$ cat src/rtl/fnd_scan_ctrl.sv
// Multiplexed 7-segment scan controller: double-buffered BCD word, one digit lit per slot.
// Optional leading-zero blanking is built when FND_SCAN_BLANK_EN is defined.
module fnd_scan_ctrl #(
    parameter int DIGITS   = 4,
    parameter int SCAN_DIV = 1000
) (
    input  logic                  clk,
    input  logic                  rst,
    input  logic                  en,
    input  logic                  load,
    input  logic [4*DIGITS-1:0]   value,
    output logic [3:0]            bcd,
    output logic [DIGITS-1:0]     dig_sel,
    output logic [2:0]            dig_idx,
    output logic                  frame_done
);

    localparam int                CNT_W   = $clog2(SCAN_DIV);
    localparam logic [CNT_W-1:0]  CNT_MAX = CNT_W'(SCAN_DIV - 1);
    localparam logic [2:0]        IDX_MAX = 3'(DIGITS - 1);

    logic [CNT_W-1:0]    cnt_q, cnt_d;
    logic [2:0]          idx_q, idx_d;
    logic [4*DIGITS-1:0] staging_q, staging_d;
    logic [4*DIGITS-1:0] display_q, display_d;
    logic                pending_q, pending_d;
    logic [3:0]          bcd_q, bcd_d;
    logic [DIGITS-1:0]   dig_sel_q, dig_sel_d;
    logic                frame_done_q, frame_done_d;
    logic                tick, wrap;
    logic [DIGITS-1:0]   lit_mask;

    always_comb begin
        tick         = en && (cnt_q == CNT_MAX);
        wrap         = tick && (idx_q == IDX_MAX);
        cnt_d        = cnt_q;
        idx_d        = idx_q;
        staging_d    = staging_q;
        display_d    = display_q;
        pending_d    = pending_q;
        frame_done_d = wrap;

        if (en) begin
            cnt_d = tick ? '0 : cnt_q + CNT_W'(1);
        end
        if (tick) begin
            idx_d = wrap ? 3'd0 : idx_q + 3'd1;
        end

        if (load) begin
            staging_d = value;
            pending_d = 1'b1;
        end
        // Commit only at a frame boundary while scanning; a dark display can take it at once.
        if (wrap && (pending_q || load)) begin
            display_d = load ? value : staging_q;
            pending_d = 1'b0;
        end else if (!en && load) begin
            display_d = value;
            pending_d = 1'b0;
        end
    end

`ifdef FND_SCAN_BLANK_EN
    always_comb begin : blank_p
        logic zero_above;
        zero_above  = 1'b1;
        lit_mask    = '1;
        for (int i = DIGITS - 1; i >= 1; i--) begin
            zero_above  = zero_above && (display_d[4*i +: 4] == 4'd0);
            lit_mask[i] = !zero_above;
        end
    end
`else
    assign lit_mask = '1;
`endif

    // Outputs are computed from next-state so they step on the same edge as idx.
    always_comb begin
        bcd_d     = 4'd0;
        dig_sel_d = '1;
        for (int i = 0; i < DIGITS; i++) begin
            if (idx_d == 3'(i)) begin
                bcd_d = display_d[4*i +: 4];
                if (en && lit_mask[i]) begin
                    dig_sel_d[i] = 1'b0;
                end
            end
        end
    end

    always_ff @(posedge clk) begin
        if (rst) begin
            cnt_q        <= '0;
            idx_q        <= 3'd0;
            staging_q    <= '0;
            display_q    <= '0;
            pending_q    <= 1'b0;
            bcd_q        <= 4'd0;
            dig_sel_q    <= '1;
            frame_done_q <= 1'b0;
        end else begin
            cnt_q        <= cnt_d;
            idx_q        <= idx_d;
            staging_q    <= staging_d;
            display_q    <= display_d;
            pending_q    <= pending_d;
            bcd_q        <= bcd_d;
            dig_sel_q    <= dig_sel_d;
            frame_done_q <= frame_done_d;
        end
    end

    assign bcd        = bcd_q;
    assign dig_sel    = dig_sel_q;
    assign dig_idx    = idx_q;
    assign frame_done = frame_done_q;

endmodule
$ cat config.mk
export PLATFORM = asap7
export DESIGN_NAME = fnd_scan_ctrl
export DESIGN_NICKNAME = d
export VERILOG_FILES = /design/src/rtl/fnd_scan_ctrl.sv
export SDC_FILE = /design/constraint.sdc
export NUM_CORES = 1
export LEC_CHECK = 0
export ABC_AREA = 0
export BUFFER_PORTS_ARGS = -buffer_cell BUFx2_ASAP7_75t_R
export CELL_PAD_IN_SITES_DETAIL_PLACEMENT = 0
export CELL_PAD_IN_SITES_GLOBAL_PLACEMENT = 2
export CORE_ASPECT_RATIO = 0.6
export CORE_MARGIN = 1.5
export CORE_UTILIZATION = 41
export CORNER = WC
export CTS_CLUSTER_SIZE = 12
export DETAILED_ROUTE_END_ITERATION = 10
export GPL_TIMING_DRIVEN = 0
export PLACE_DENSITY = 0.81
export SKIP_LAST_GASP = 1
export SYNTH_ARGS = -nofsm -noshare
export SYNTH_HDL_FRONTEND = slang
export SYNTH_SLANG_ARGS = --single-unit
$ cat constraint.sdc
# times in ps, capacitances in fF
create_clock -name clk -period 850 [get_ports clk]
set_input_delay 85 -clock clk [delete_from_list [all_inputs] [get_ports clk]]
set_output_delay 85 -clock clk [all_outputs]
set_load 3 [all_outputs]
* Word level (Yosys, flattened, before mapping)
Cells that the tools add are included.
** Operators by class
- Reduce and logical (&&, ||, !) cells :: 12
- Equality and inequality tests :: 5
- Muxes and demuxes :: 11
- Shift-type cells :: 0
- $lt $le $gt $ge :: 0
- $add $sub $neg :: 2
- Divide/modulo/power cells :: 0
- Multipliers :: 0
- Bitwise operators :: 4
** Operator list (number)
- $mux 16 :: 3
- $mux 4 :: 4
- $add 10x1->10 const B :: 1
- $eq 10x10->1 const B :: 1
- $mux 10 :: 1
- $eq 3x2->1 const B :: 3
- $reduce_or 2->1 :: 4
- $mux 3 :: 2
- $logic_and 1x1->1 :: 4
- $not 1->1 :: 4
- $add 3x1->3 const B :: 1
- $eq 3x1->1 const B :: 1
- $logic_not 3->1 :: 1
- $reduce_or 3->1 :: 1
- $logic_not 1->1 :: 1
- $logic_or 1x1->1 :: 1
- $mux 1 :: 1
** Word-level totals
- Word-level logic and storage cells :: 45
- Bits of input ports :: 20
- Flip-flop bits (word level) :: 55
- ROM bits :: 0
- Latch bits :: 0
- Memory bits (writable) :: 0
- Output and inout bits :: 12
- Memories :: 0

* Depth between registers and ports, before layout
Gate-level depths: netlist (run 1).
- Depth in word-level cells :: 10
- Gate-level depth with buffers :: 9
- Gate-level depth less buffers :: 6

* Least setup slack after synthesis (run 1)
No wires, ideal clock.
- Path kind :: register -> register
- Start :: register cnt_q[7]
- End :: register bcd_q[3], in the netlist bcd[3]
- Stages on the path, launching flop included :: 9
- Data required time :: 820.1 ps
- Path buffers :: 2
- Setup time :: 29.9 ps
- Clock period less this slack :: 511.0 ps
- Setup slack :: 339.0 ps
- Arrival :: 481.1 ps
- Cell sequence :: DFFHQNx1 > OR3x1 > OR5x1 > BUFx6f > OR3x1 > BUFx6f > OR3x1 > OA211x2 > AOI221x1
** Between the ends
- Cells in the longest elaborated chain, start to end :: 10
- Elaborated cells between the ends (all ways) :: 15
- Those cells by class :: eq/ne (4); mux (7); reduce/logical (4)
** RTL lines
- start: declaration :: RTL line 22 : logic [CNT_W-1:0] cnt_q, cnt_d;
- start signal: assignment :: RTL line 103 : cnt_q <= cnt_d;
- $eq 10x10->1 (*) :: RTL line 34 : tick = en && (cnt_q == CNT_MAX);
- $logic_and 1x1->1 (*) :: RTL line 34
- $logic_and 1x1->1 :: RTL line 35 : wrap = tick && (idx_q == IDX_MAX);
- $mux 3 :: RTL line 47 : idx_d = wrap ? 3'd0 : idx_q + 3'd1;
- $mux 3 :: RTL line 46 : if (tick) begin
- $logic_not 3->1 :: RTL line 83 : if (idx_d == 3'(i)) begin
- $mux 4 (3 in a row) :: RTL line 83
- $mux 4 (*) :: RTL line 83
- end signal: assignment :: RTL line 99 : bcd_q <= 4'd0;
- end signal: assignment :: RTL line 108 : bcd_q <= bcd_d;
- end: declaration :: RTL line 27 : logic [3:0] bcd_q, bcd_d;
Mark *: on every way between the ends. The rest lies on a longest branch, timed or not.
A chain may end at the register's enable or synchronous reset.

* Worst setup path in the final report (run 1)
- Start :: register cnt_q[7]
- End :: register bcd_q[1], in the netlist bcd[1]
Same word-level chain as after synthesis.

==> results of run 1 <==
## sequential cells by signal, indices dropped and copies added (netlist names)
name and count:
bcd 4, cnt_q 10, dig_idx 3, dig_sel 4, display_q 16, frame_done 1, pending_q 1, staging_q 16
## cell type report
cell class / count / area share
Multi-Input combinational cell: 199 / 0.456
Sequential cell: 55 / 0.364
Timing Repair Buffer: 30 / 0.0497
Buffer: 19 / 0.0374
Inverter: 37 / 0.0368
Tap cell: 54 / 0.0358
Clock buffer: 8 / 0.0195
## synth_stat cells (5+ instances only)
cell / count / area share
NAND2x1: 15 / 0.033
OR4x2: 8 / 0.024
AND3x1: 23 / 0.051
AO21x1: 35 / 0.078
NOR2x1: 22 / 0.049
OA21x2: 11 / 0.028
BUFx2: 15 / 0.028
OR3x1: 12 / 0.027
AND2x2: 24 / 0.053
AND4x1: 5 / 0.013
OA211x2: 9 / 0.027
AOI211x1: 6 / 0.027
INVx1: 37 / 0.041
DFFHQNx1: 55 / 0.41
## worst max-delay path: stages, from the launching register on
cell and delay (ps):
DFFHQNx1 116, OR3x1 69, OR5x1 80, BUFx6f 36
OR3x1 50, BUFx6f 36, OA211x2 57, AOI211x1 30
AO222x2 49
## placed cells by master, fill, tap and decap left out, types with 2 or more instances in the layout
| cell | instances |
|---|---|
| BUFx2 | 47 |
| AND2x2 | 24 |
| OR2x2 | 2 |
| AO21x1 | 35 |
| AOI211x1 | 6 |
| OR3x1 | 12 |
| AO32x1 | 3 |
| AO222x2 | 3 |
| OA211x2 | 9 |
| NAND2x1 | 15 |
| OA22x2 | 2 |
| BUFx6f | 3 |
| OR5x1 | 2 |
| OR4x2 | 8 |
| XNOR2x2 | 2 |
| OAI21x1 | 4 |
| AND3x1 | 23 |
| AND5x1 | 2 |
| AOI21x1 | 3 |
| DFFHQNx1 | 55 |
| NOR2x1 | 22 |
| BUFx4 | 5 |
| INVx1 | 37 |
| OA21x2 | 11 |
| AND4x1 | 5 |
## through the flow
stage / power, mW / cell area [sq um] / hold WS (ps)
final: 0.112 / 44.0 / 18.0
after global routing: 0.115 / 44.0 / 15.5
after floorplan: 0.0788 / 39.4 / 93.8
after detailed placement: 0.0821 / 43.2 / 96.4
after global placement: 0.0821 / 43.2 / 96.2
after CTS: 0.113 / 44.0 / 16.3
## power groups by stage
| stage | logic [mW] | registers (mW) | clock network [mW] |
|---|---|---|---|
| final | 0.0159 | 0.0637 | 0.0327 |
| after global placement | 0.0159 | 0.0662 | 0 |
| after floorplan | 0.0126 | 0.0661 | 0 |
| after detailed placement | 0.0159 | 0.0662 | 0 |
| after CTS | 0.0160 | 0.0637 | 0.0333 |
| after global routing | 0.0168 | 0.0638 | 0.0349 |
## routing by layer
metal / vias up / share of wire / GRT usage
M4: 27 / 0.082 / 0.0219
M2: 1559 / 0.50 / 0.174
M7: - / 0 / 0
M5: 0 / 0.024 / 0.0137
M3: 129 / 0.39 / 0.102
M1: 1137 / - / -
M6: 0 / 0 / 0
## logic make-up after synthesis
group | after synthesis | share of synthesized area
AOI/OAI and AO/OA | 78 | 0.221
DFF | 55 | 0.407
xor gates and xnor gates | 3 | 0.0122
buffers and inverters | 56 | 0.0829
and+or+nand+nor | 118 | 0.277
## worst paths after layout
check / start / end / slack (ps) / depth (start not counted)
hold / removal: rst / display_q[8] / 18 / 2
setup reg to reg: cnt_q[7] / bcd[1] / 303 / 8
hold reg to reg: staging_q[7] / staging_q[7] / 97 / 2
setup / recovery: cnt_q[7] / bcd[1] / 303 / 8
==> report_table.html, run 1 <==
<table>
<tr><th>Metric</th><th>Value</th></tr>
<tr><th colspan="2">Synthesis</th></tr>
<tr><td>Main synth FF type</td><td>DFFHQNx1</td></tr>
<tr><td>Nets in the synthesized netlist</td><td>330</td></tr>
<tr><td>Cells after Synth</td><td>310</td></tr>
<tr><td>Post-Syn Area per Cell</td><td>between 0.1 and 0.15 sq um</td></tr>
<tr><td>Ys Warns</td><td>1</td></tr>
<tr><td>Post-synthesis cell area</td><td>between 30 and 40 sq um</td></tr>
<tr><td>FFs w/ async S/R, synth</td><td>0</td></tr>
<tr><td>Register bit count reported by yosys</td><td>55</td></tr>
<tr><td>Number of library cell types mapped by synthesis</td><td>31</td></tr>
<tr><td>Sequential-to-total area share from yosys stat</td><td>0.407</td></tr>
<tr><th colspan="2">Drt</th></tr>
<tr><td>Number of iterations in the first detailed-routing pass</td><td>3</td></tr>
<tr><td>Residual DRC</td><td>0</td></tr>
<tr><td>Vias after detailed routing</td><td>between 2000 and 3000</td></tr>
<tr><td>Total length of routed wires</td><td>about 850 um</td></tr>
<tr><td>Post-route ant nets</td><td>0</td></tr>
<tr><td>Average wire length per cell after detail routing</td><td>about 2.1 um</td></tr>
<tr><td>M4 wirelength from detailed routing</td><td>70 um</td></tr>
<tr><td>Avg Vias per Cell</td><td>7.09</td></tr>
<tr><td>Amount of wire on M3 after detailed routing</td><td>between 300 and 400 um</td></tr>
<tr><td>Starting DRC count in detailed routing</td><td>36</td></tr>
<tr><td>M2 WL</td><td>427 um</td></tr>
<tr><th colspan="2">Power and ir drop</th></tr>
<tr><td>Maximum VDD drop</td><td>0.825 mV</td></tr>
<tr><td>Sw power</td><td>roughly 27 uW</td></tr>
<tr><td>Pwr dens</td><td>around 2600 mW/mm^2</td></tr>
<tr><td>Part of the total power dissipated in sequential elements</td><td>0.567</td></tr>
<tr><td>Share of power burned in the clock network</td><td>0.291</td></tr>
<tr><td>Pint</td><td>roughly 84 uW</td></tr>
<tr><td>Combinational cell fraction of total power</td><td>0.142</td></tr>
<tr><td>Switching share of power</td><td>0.245</td></tr>
<tr><td>Leakage Power</td><td>522 nW</td></tr>
<tr><th colspan="2">Floorplanning</th></tr>
<tr><td>Standard-cell rows</td><td>27</td></tr>
<tr><td>Die Span X</td><td>approximately 16 um</td></tr>
<tr><td>Area of the die</td><td>approximately 170 sq um</td></tr>
<tr><td>Core Box Area</td><td>around 90 sq um</td></tr>
<tr><td>Number of I/O pins</td><td>32</td></tr>
<tr><td>Initial Utilization</td><td>0.428</td></tr>
<tr><td>Die height</td><td>10.6 um</td></tr>
<tr><th colspan="2">Placed design</th></tr>
<tr><td>Minimum setup slack after placement</td><td>between 300 and 400 ps</td></tr>
<tr><td>Routability cong.</td><td>between 0.5 and 0.6</td></tr>
<tr><td>Placed Cells</td><td>between 300 and 400</td></tr>
<tr><td>Buffers added on ports</td><td>30</td></tr>
<tr><td>Post-detail-place hpwl</td><td>between 600 and 700 um</td></tr>
<tr><th colspan="2">Finish</th></tr>
<tr><td>Area growth from synthesis to final layout</td><td>11.7%</td></tr>
<tr><td>Diode count</td><td>0</td></tr>
<tr><td>Fill cell instance count of the final layout</td><td>about 500</td></tr>
<tr><td>Fin nets</td><td>367</td></tr>
<tr><td>Fraction of final layout cells with drive strength greater than 1</td><td>0.345</td></tr>
<tr><td>Final Non-Filler Cells</td><td>between 400 and 500</td></tr>
<tr><td>Storage cell area</td><td>about 16 sq um</td></tr>
<tr><td>Fin util</td><td>0.478</td></tr>
<tr><td>Area of combinational cells with multiple inputs</td><td>20.1 sq um</td></tr>
<tr><th colspan="2">Global route</th></tr>
<tr><td>Global-route wire length before repair</td><td>1340 um</td></tr>
<tr><td>Pin count of the biggest net entering global routing</td><td>16</td></tr>
<tr><td>Overflow left after global routing</td><td>0</td></tr>
<tr><td>Number of global-route vias before repair</td><td>2563</td></tr>
<tr><td>Global-route usage over all layers</td><td>0.0639</td></tr>
<tr><th colspan="2">Clock tree</th></tr>
<tr><td>CTS buffer count</td><td>5</td></tr>
<tr><td>Maximum level of the CTS H-tree</td><td>2</td></tr>
<tr><td>Buffer depth of the longest clock path</td><td>2</td></tr>
<tr><td>Count of cells resized by post-cts repair</td><td>0</td></tr>
<tr><td>CTS tree</td><td>done</td></tr>
<tr><td>Latest clock arrival within the worst-skew pair</td><td>87 ps</td></tr>
<tr><td>Clock-pin slew on the worst setup and hold paths</td><td>roughly 45 ps</td></tr>
<tr><td>Hold buffer count at cts</td><td>0</td></tr>
<tr><td>Clk Tree Root Cell</td><td>BUFx4</td></tr>
<tr><td># clock sinks</td><td>55</td></tr>
<tr><td>Post-CTS setup buffers</td><td>0</td></tr>
<tr><th colspan="2">STA</th></tr>
<tr><td>Fmax achieved</td><td>1.83 GHz</td></tr>
<tr><td>Setup repair after global routing missed its margin</td><td>no</td></tr>
<tr><td>Final TNS setup</td><td>0 ps</td></tr>
<tr><td>Slew Viols, Final</td><td>0</td></tr>
<tr><td>Remaining max-slew budget at the tightest pin</td><td>0.699</td></tr>
<tr><td>Setup Skew</td><td>approximately 6.6 ps</td></tr>
<tr><td>Crit share post-route</td><td>0.644</td></tr>
<tr><td>Final setup margin</td><td>about 300 ps</td></tr>
<tr><td>Final Setup Violations</td><td>0</td></tr>
<tr><td>Transition time of the tightest slew-check pin</td><td>96.4 ps</td></tr>
<tr><td>Hold violation total from the final report</td><td>0</td></tr>
<tr><td>Final critical delay including setup and external delays</td><td>between 500 and 600 ps</td></tr>
<tr><th colspan="2">Flow run</th></tr>
<tr><td>Number of maximum-capacitance violations</td><td>0</td></tr>
<tr><th colspan="2">Critical path</th></tr>
<tr><td>Highest net fanout along the worst path</td><td>10</td></tr>
<tr><td>CP startpoint kind</td><td>flop</td></tr>
<tr><td>Crit Path Category</td><td>flop to flop</td></tr>
<tr><td>Element type at the critical path end</td><td>flop</td></tr>
<tr><td>Data required time at the worst endpoint</td><td>916 ps</td></tr>
<tr><td>Data arrival at the endpoint of the critical path</td><td>between 600 and 700 ps</td></tr>
<tr><th colspan="2">Outcome</th></tr>
<tr><td>Result of the run</td><td>finished clean</td></tr>
<tr><th colspan="2">Min path</th></tr>
<tr><td>Class of the worst hold path</td><td>input pin to flop</td></tr>
</table>
No activity file was read; power rests on OpenSTA's default activity.
==> inputs of run 2 (changes only) <==
CORE_UTILIZATION = 38   (was 41)
PLACE_DENSITY = 0.76   (was 0.81)
clock period = 510 ps   (was 850 ps; I/O delays follow)
==> report_table.html, run 2 (synthesis gave the netlist of run 1 again) <==
<table>
<tr><th>Metric</th><th>Value</th></tr>
<tr><th colspan="2">Drt</th></tr>
<tr><td>Post-route ant nets</td><td>0 (unchanged)</td></tr>
<tr><td>Avg Vias per Cell</td><td>6.93 (-2.4%)</td></tr>
<tr><td>Starting DRC count in detailed routing</td><td>39 (+8.3%)</td></tr>
<tr><td>Total length of routed wires</td><td>877 um (+3.1%)</td></tr>
<tr><td>Average wire length per cell after detail routing</td><td>2.11 um (-0.17%)</td></tr>
<tr><td>Vias after detailed routing</td><td>2875 (+0.81%)</td></tr>
<tr><td>Number of iterations in the first detailed-routing pass</td><td>3 (unchanged)</td></tr>
<tr><td>Residual DRC</td><td>0 (unchanged)</td></tr>
<tr><th colspan="2">Floorplanning</th></tr>
<tr><td>Core Box Area</td><td>99.2 sq um (+7.7%)</td></tr>
<tr><td>Number of I/O pins</td><td>32 (unchanged)</td></tr>
<tr><td>Area of the die</td><td>176 sq um (+6.0%)</td></tr>
<tr><td>Die Span X</td><td>16.1 um (+3.1%)</td></tr>
<tr><td>Initial Utilization</td><td>0.397 (-0.0305)</td></tr>
<tr><td>Die height</td><td>10.9 um (+2.8%)</td></tr>
<tr><td>Standard-cell rows</td><td>28 (+3.7%)</td></tr>
<tr><th colspan="2">Critical path</th></tr>
<tr><td>CP startpoint kind</td><td>flop</td></tr>
<tr><td>Critical Path Max Stage Delay</td><td>93 ps (-22 ps)</td></tr>
<tr><td>R2R setup slack</td><td>6 ps (-297 ps)</td></tr>
<tr><td>Crit Path Category</td><td>flop to flop</td></tr>
<tr><td>Data arrival at the endpoint of the critical path</td><td>568 ps (-45 ps)</td></tr>
<tr><td>Worst-path cell chain</td><td>OR3x1 &gt; OR5x1 &gt; BUFx6f &gt; OR3x1 &gt; BUFx6f &gt; OR3x1 &gt; OA211x2 &gt; AOI221x1</td></tr>
<tr><td>Highest net fanout along the worst path</td><td>10 (unchanged)</td></tr>
<tr><td>Count of buffer and inverter cells on the critical path</td><td>2 (unchanged)</td></tr>
<tr><td>Data required time at the worst endpoint</td><td>574 ps (-343 ps)</td></tr>
<tr><td>Max stage delay cell, worst path</td><td>DFFHQNx1</td></tr>
<tr><td>Top delay family on crit path</td><td>simple AND/OR/NAND/NOR gates</td></tr>
<tr><td>Launch instance of the worst register-to-register path</td><td>cnt_q[8]</td></tr>
<tr><td>Capture instance of the worst register-to-register path</td><td>bcd[3]</td></tr>
<tr><td>Element type at the critical path end</td><td>flop</td></tr>
<tr><td>Number of cells on the worst reg-to-reg path</td><td>8 (unchanged)</td></tr>
<tr><td>Most frequent cell on the critical path</td><td>OR3x1</td></tr>
<tr><th colspan="2">STA</th></tr>
<tr><td>Hold violation total from the final report</td><td>0 (unchanged)</td></tr>
<tr><td>Setup Skew</td><td>5.38 ps (-1.18 ps)</td></tr>
<tr><td>Setup repair after global routing missed its margin</td><td>yes</td></tr>
<tr><td>Final critical delay including setup and external delays</td><td>504 ps (-42.9 ps)</td></tr>
<tr><td>Fmax achieved</td><td>1.98 GHz (+8.5%)</td></tr>
<tr><td>Transition time of the tightest slew-check pin</td><td>101 ps (+4.59 ps)</td></tr>
<tr><td>Slew Viols, Final</td><td>0 (unchanged)</td></tr>
<tr><td>Final Setup Violations</td><td>0 (unchanged)</td></tr>
<tr><td>Worst slack on hold paths</td><td>8.13 ps (-9.90 ps)</td></tr>
<tr><td>Remaining max-slew budget at the tightest pin</td><td>0.684 (-0.0143)</td></tr>
<tr><td>Crit share post-route</td><td>0.989 (+0.345)</td></tr>
<tr><td>Final TNS setup</td><td>0 ps (unchanged)</td></tr>
<tr><td>Final setup margin</td><td>5.54 ps (-297 ps)</td></tr>
<tr><th colspan="2">Global route</th></tr>
<tr><td>Overflow left after global routing</td><td>0 (unchanged)</td></tr>
<tr><td>Number of global-route vias before repair</td><td>2599 (+1.4%)</td></tr>
<tr><td>Global-route wire length before repair</td><td>1390 um (+3.7%)</td></tr>
<tr><td>Pin count of the biggest net entering global routing</td><td>16 (unchanged)</td></tr>
<tr><td>Global-route usage over all layers</td><td>0.0612 (-0.00262)</td></tr>
<tr><th colspan="2">Finish</th></tr>
<tr><td>Final Non-Filler Cells</td><td>415 (+3.2%)</td></tr>
<tr><td>Diode count</td><td>0 (unchanged)</td></tr>
<tr><td>Fin util</td><td>0.452 (-0.0258)</td></tr>
<tr><td>Fraction of final layout cells with drive strength greater than 1</td><td>0.370 (+0.0256)</td></tr>
<tr><td>Leading cell type in the layout, fill and taps excluded</td><td>DFFHQNx1</td></tr>
<tr><td>Largest registers</td><td>display_q: 16 flops, staging_q: 16 flops, cnt_q: 10 flops</td></tr>
<tr><td>Fin nets</td><td>379 (+3.3%)</td></tr>
<tr><td>Post-Layout Inst Area</td><td>44.8 sq um (+1.9%)</td></tr>
<tr><td>Commonest cells after routing, fill and taps aside</td><td>DFFHQNx1, BUFx2, INVx1, AO21x1, AND2x2</td></tr>
<tr><td>Area growth from synthesis to final layout</td><td>13.8%</td></tr>
<tr><th colspan="2">Clock tree</th></tr>
<tr><td>Latest clock arrival within the worst-skew pair</td><td>86 ps (about the same)</td></tr>
<tr><td>CTS buffer count</td><td>5 (unchanged)</td></tr>
<tr><td>Clk Tree Root Cell</td><td>BUFx4</td></tr>
<tr><td>Buffer depth of the longest clock path</td><td>2 (unchanged)</td></tr>
<tr><td># clock sinks</td><td>55 (unchanged)</td></tr>
<tr><td>CTS tree</td><td>done</td></tr>
<tr><td>Maximum level of the CTS H-tree</td><td>2 (unchanged)</td></tr>
<tr><td>Clock-pin slew on the worst setup and hold paths</td><td>44 ps (about the same)</td></tr>
<tr><th colspan="2">Placed design</th></tr>
<tr><td>Routability cong.</td><td>0.524 (-3.6%)</td></tr>
<tr><td>Placed Area</td><td>43.2 sq um (+0.14%)</td></tr>
<tr><td>Minimum setup slack after placement</td><td>-30.3 ps (-341 ps)</td></tr>
<tr><td>Placed Cells</td><td>396 (+0.51%)</td></tr>
<tr><td>Post-detail-place hpwl</td><td>630 um (+1.6%)</td></tr>
<tr><td>Buffers added on ports</td><td>30 (unchanged)</td></tr>
<tr><th colspan="2">Min path</th></tr>
<tr><td>Worst min-delay path startpoint</td><td>rst</td></tr>
<tr><td>Endpoint with the worst hold slack</td><td>display_q[8]</td></tr>
<tr><td>Class of the worst hold path</td><td>input pin to flop</td></tr>
<tr><td>Cell depth of the worst hold path</td><td>3 (+1)</td></tr>
<tr><th colspan="2">Flow run</th></tr>
<tr><td>Number of maximum-capacitance violations</td><td>0 (unchanged)</td></tr>
<tr><th colspan="2">Power and ir drop</th></tr>
<tr><td>Leakage Power</td><td>542 nW (+3.8%)</td></tr>
<tr><td>Maximum VDD drop</td><td>1.19 mV (+45%)</td></tr>
<tr><td>Pwr dens</td><td>4010 mW/mm^2 (+57%)</td></tr>
<tr><td>Total Power Consumption</td><td>180 uW (+60%)</td></tr>
<tr><th colspan="2">Outcome</th></tr>
<tr><td>Result of the run</td><td>finished clean</td></tr>
</table>
==> run 2: routing by layer <==
metal | wire [um] | vias to the layer above | track usage | share of wire
M3 | 342 | 127 | 0.0977 | 0.39
M4 | 68 | 20 | 0.0230 | 0.078
M5 | 20 | 0 | 0.0122 | 0.023
M2 | 446 | 1568 | 0.167 | 0.51
M7 | 0 | - | 0 | 0
M1 | - | 1160 | - | -
M6 | 0 | 0 | 0 | 0
==> run 2: cell type report <==
cell class / count / area [sq um]
Multi-Input combinational cell: 199 / 20.1
Buffer: 19 / 1.68
Inverter: 37 / 1.62
Clock inverter: 1 / 0.0729
Timing Repair Buffer: 42 / 3.11
Sequential cell: 55 / 16.0
Tap cell: 56 / 1.63
Fill cell: 547 / 54.4
Clock buffer: 6 / 0.583
==> run 2: worst reg2reg max path, delay by kind of cell, from the launching register on <==
kind | cells | stage delay, ps
AOI/OAI and AO/OA | 2 | 87
DFF | 1 | 93
buffers and inverters | 2 | 73
and+or+nand+nor | 4 | 229
==> run 2: how the worst max path moves through the flow <==
stage	startpoint	endpoint	slack, ps	cells after the start
after floorplan	cnt_q[7]	bcd[3]	2	8
after global placement	dig_idx[0]	bcd[0]	-34	7
after detailed placement	dig_idx[0]	bcd[0]	-30	7
after CTS	cnt_q[0]	bcd[0]	4	8
after global routing	cnt_q[8]	bcd[3]	-4	8
final	cnt_q[8]	bcd[3]	6	8
==> run 2: repair_timing <==
action / in CTS / in global routing
setup buffers: 8 / 3
cloned: 0 / 0
hold buffers: 1 / 0
setup endpoints to repair: 5 / 4
endpoints found under the hold margin: 4 / 0
gates resized for setup: 2 / 2
pin swaps: 1 / 6
==> run 2: where the power goes <==
group / switching (mW) / internal, mW
Sequential: 0.00131 / 0.104
Clock: 0.0309 / 0.0162
Combinational: 0.0135 / 0.0129
Total: 0.0457 / 0.134
==> inputs of run 3 (changes only) <==
ABC_CLOCK_PERIOD_IN_PS = 531   (was not set)
CORE_MARGIN = 1.2   (was 1.5)
clock period = 531 ps   (was 510 ps; I/O delays follow)
==> report_table.html, run 3 (synthesis gave the netlist of run 1 again) <==
<table>
<tr><th>Metric</th><th>Value</th></tr>
<tr><th colspan="2">Floorplanning</th></tr>
<tr><td>Standard-cell rows</td><td>28 (unchanged)</td></tr>
<tr><td>Number of I/O pins</td><td>32 (unchanged)</td></tr>
<tr><td>Die Span X</td><td>15.5 um (-3.7%)</td></tr>
<tr><td>Core Box Area</td><td>98.8 sq um (-0.41%)</td></tr>
<tr><td>Initial Utilization</td><td>0.399 (+0.00164)</td></tr>
<tr><td>Area of the die</td><td>160 sq um (-9.0%)</td></tr>
<tr><td>Die height</td><td>10.3 um (-5.5%)</td></tr>
<tr><th colspan="2">Drt</th></tr>
<tr><td>Vias after detailed routing</td><td>2835 (-1.4%)</td></tr>
<tr><td>Avg Vias per Cell</td><td>6.93 (about the same)</td></tr>
<tr><td>Post-route ant nets</td><td>0 (unchanged)</td></tr>
<tr><td>Starting DRC count in detailed routing</td><td>73 (+87%)</td></tr>
<tr><td>Residual DRC</td><td>0 (unchanged)</td></tr>
<tr><td>Average wire length per cell after detail routing</td><td>2.12 um (+0.43%)</td></tr>
<tr><td>Number of iterations in the first detailed-routing pass</td><td>2 (-1)</td></tr>
<tr><td>Total length of routed wires</td><td>868 um (-1.0%)</td></tr>
<tr><th colspan="2">Global route</th></tr>
<tr><td>Number of global-route vias before repair</td><td>2577 (-0.85%)</td></tr>
<tr><td>Pin count of the biggest net entering global routing</td><td>17 (+1)</td></tr>
<tr><td>Global-route usage over all layers</td><td>0.0658 (+0.00458)</td></tr>
<tr><td>Global-route wire length before repair</td><td>1340 um (-3.2%)</td></tr>
<tr><td>Overflow left after global routing</td><td>0 (unchanged)</td></tr>
<tr><th colspan="2">STA</th></tr>
<tr><td>Slew Viols, Final</td><td>0 (unchanged)</td></tr>
<tr><td>Transition time of the tightest slew-check pin</td><td>97.9 ps (-3.08 ps)</td></tr>
<tr><td>Final critical delay including setup and external delays</td><td>523 ps (+18.6 ps)</td></tr>
<tr><td>Setup repair after global routing missed its margin</td><td>no</td></tr>
<tr><td>Final Setup Violations</td><td>0 (unchanged)</td></tr>
<tr><td>Crit share post-route</td><td>0.985 (-0.00414)</td></tr>
<tr><td>Setup Skew</td><td>6.10 ps (+0.726 ps)</td></tr>
<tr><td>Fmax achieved</td><td>1.91 GHz (-3.6%)</td></tr>
<tr><td>Final setup margin</td><td>7.97 ps (+2.43 ps)</td></tr>
<tr><td>Hold violation total from the final report</td><td>0 (unchanged)</td></tr>
<tr><td>Remaining max-slew budget at the tightest pin</td><td>0.694 (+0.00963)</td></tr>
<tr><td>Final TNS setup</td><td>0 ps (unchanged)</td></tr>
<tr><th colspan="2">Power and ir drop</th></tr>
<tr><td>Pwr dens</td><td>4320 mW/mm^2 (+7.8%)</td></tr>
<tr><td>Maximum VDD drop</td><td>1.26 mV (+5.4%)</td></tr>
<tr><td>Leakage Power</td><td>541 nW (-0.22%)</td></tr>
<tr><th colspan="2">Critical path</th></tr>
<tr><td>Top delay family on crit path</td><td>simple AND/OR/NAND/NOR gates</td></tr>
<tr><td>Start point of the critical path</td><td>cnt_q[7]</td></tr>
<tr><td>Number of gates on the worst path with buffers counted</td><td>8 (unchanged)</td></tr>
<tr><td>Crit Path Category</td><td>flop to flop</td></tr>
<tr><td>Capture instance of the worst register-to-register path</td><td>bcd[2]</td></tr>
<tr><td>Count of buffer and inverter cells on the critical path</td><td>2 (unchanged)</td></tr>
<tr><td>Data required time at the worst endpoint</td><td>597 ps (+23 ps)</td></tr>
<tr><td>CP startpoint kind</td><td>flop</td></tr>
<tr><td>Max stage delay cell, worst path</td><td>DFFHQNx1</td></tr>
<tr><td>Element type at the critical path end</td><td>flop</td></tr>
<tr><td>Launch instance of the worst register-to-register path</td><td>cnt_q[7]</td></tr>
<tr><td>Critical Path End</td><td>bcd[2]</td></tr>
<tr><td>Number of cells on the worst reg-to-reg path</td><td>8 (unchanged)</td></tr>
<tr><td>R2R setup slack</td><td>8 ps (+2 ps)</td></tr>
<tr><td>Data arrival at the endpoint of the critical path</td><td>589 ps (+21 ps)</td></tr>
<tr><td>Critical Path Max Stage Delay</td><td>93 ps (about the same)</td></tr>
<tr><td>Worst-path cell chain</td><td>OR3x1 &gt; OR5x1 &gt; BUFx6f &gt; OR3x1 &gt; BUFx6f &gt; OA211x2 &gt; AOI211x1 &gt; AO222x2</td></tr>
<tr><td>Highest net fanout along the worst path</td><td>10 (unchanged)</td></tr>
<tr><th colspan="2">Finish</th></tr>
<tr><td>Commonest cells after routing, fill and taps aside</td><td>DFFHQNx1, BUFx2, INVx1, AO21x1, AND2x2</td></tr>
<tr><td>Largest registers</td><td>display_q: 16 flops, staging_q: 16 flops, cnt_q: 10 flops</td></tr>
<tr><td>Leading cell type in the layout, fill and taps excluded</td><td>DFFHQNx1</td></tr>
<tr><td>Storage cell area</td><td>16.0 sq um (unchanged)</td></tr>
<tr><td>Fin nets</td><td>372 (-1.8%)</td></tr>
<tr><td>Area growth from synthesis to final layout</td><td>13.8% (unchanged)</td></tr>
<tr><td>Area of combinational cells with multiple inputs</td><td>20.1 sq um (unchanged)</td></tr>
<tr><td>Fraction of final layout cells with drive strength greater than 1</td><td>0.360 (-0.0107)</td></tr>
<tr><td>Post-Layout Inst Area</td><td>44.8 sq um (unchanged)</td></tr>
<tr><td>Fin util</td><td>0.454 (+0.00187)</td></tr>
<tr><td>Fill cell instance count of the final layout</td><td>536 (-2.0%)</td></tr>
<tr><td>Diode count</td><td>0 (unchanged)</td></tr>
<tr><td>Final Non-Filler Cells</td><td>409 (-1.4%)</td></tr>
<tr><th colspan="2">Clock tree</th></tr>
<tr><td># clock sinks</td><td>55 (unchanged)</td></tr>
<tr><td>CTS buffer count</td><td>5 (unchanged)</td></tr>
<tr><td>CTS tree</td><td>done</td></tr>
<tr><td>Clock-pin slew on the worst setup and hold paths</td><td>46 ps (+2 ps)</td></tr>
<tr><td>Clk Tree Root Cell</td><td>BUFx4</td></tr>
<tr><td>Buffer depth of the longest clock path</td><td>2 (unchanged)</td></tr>
<tr><td>Latest clock arrival within the worst-skew pair</td><td>87 ps (about the same)</td></tr>
<tr><td>Maximum level of the CTS H-tree</td><td>2 (unchanged)</td></tr>
<tr><th colspan="2">Placed design</th></tr>
<tr><td>Placed Cells</td><td>396 (unchanged)</td></tr>
<tr><td>Buffers added on ports</td><td>30 (unchanged)</td></tr>
<tr><td>Routability cong.</td><td>0.545 (+3.9%)</td></tr>
<tr><td>Placed Area</td><td>43.2 sq um (unchanged)</td></tr>
<tr><td>Post-detail-place hpwl</td><td>623 um (-1.1%)</td></tr>
<tr><td>Minimum setup slack after placement</td><td>-10.7 ps (+19.6 ps)</td></tr>
<tr><th colspan="2">Flow run</th></tr>
<tr><td>Number of maximum-capacitance violations</td><td>0 (unchanged)</td></tr>
<tr><th colspan="2">Outcome</th></tr>
<tr><td>Result of the run</td><td>finished clean</td></tr>
<tr><th colspan="2">Min path</th></tr>
<tr><td>Class of the worst hold path</td><td>input pin to flop</td></tr>
</table>
[run 3: cell types whose count changed in the layout (fill, tap and decap cells not counted)]
| cell | previous run | this run |
|---|---|---|
| BUFx3 | 5 | 1 |
| BUFx2 | 53 | 50 |
| BUFx24 | 0 | 1 |
| INVx3 | 1 | 0 |
| BUFx10 | 0 | 1 |
[run 3: per-layer routing]
metal / up-vias / global-route usage / wire, um
M1: 1147 / - / -
M4: 21 / 0.0224 / 57
M7: - / 0 / 0
M5: 0 / 0.0143 / 18
M2: 1555 / 0.181 / 447
M6: 0 / 0 / 0
M3: 112 / 0.105 / 346
[run 3: how the worst min path moves through the flow]
| stage | start | to | slack (ps) | cells after the start |
|---|---|---|---|---|
| finish | rst | display_q[8] | 11 | 3 |
| global route | rst | display_q[0] | 7 | 3 |
| CTS | rst | display_q[8] | 9 | 3 |
| detailed placement | rst | display_q[8] | 84 | 2 |
| global placement | rst | display_q[8] | 85 | 2 |
| floorplan | rst | display_q[0] | 78 | 2 |
[run 3: through the flow]
stage	hold WS, ps	power (mW)
detailed placement	84.0	0.131
global placement	85.1	0.131
global route	6.72	0.200
finish	11.4	0.194
floorplan	78.0	0.126
CTS	8.89	0.195
[run 3: worst min-delay path, delay by kind of cell]
kind | cells | cell delay [ps]
compound gates | 1 | 19
buf+inv | 2 | 49
[run 3: what timing repair did]
item | in CTS | in global routing
setup endpoints to repair | 5 | 3
hold buffers | 1 | 0
gates resized for setup | 1 | 1
setup buffers | 4 | 0
hold endpoints to repair | 4 | 0
[run 3: report_power, final]
part / switching (mW) / internal [mW]
sequential: 0.00134 / 0.100
clock: 0.0308 / 0.0358
combinational: 0.0128 / 0.0122
total: 0.0449 / 0.148
[run 3: cell type report]
cell class | count | area share
Buffer | 19 | 0.0367
Multi-Input combinational cell | 199 | 0.449
Sequential cell | 55 | 0.358
Tap cell | 56 | 0.0364
Clock buffer | 8 | 0.0273
Timing Repair Buffer | 35 | 0.0572
Inverter | 37 | 0.0361
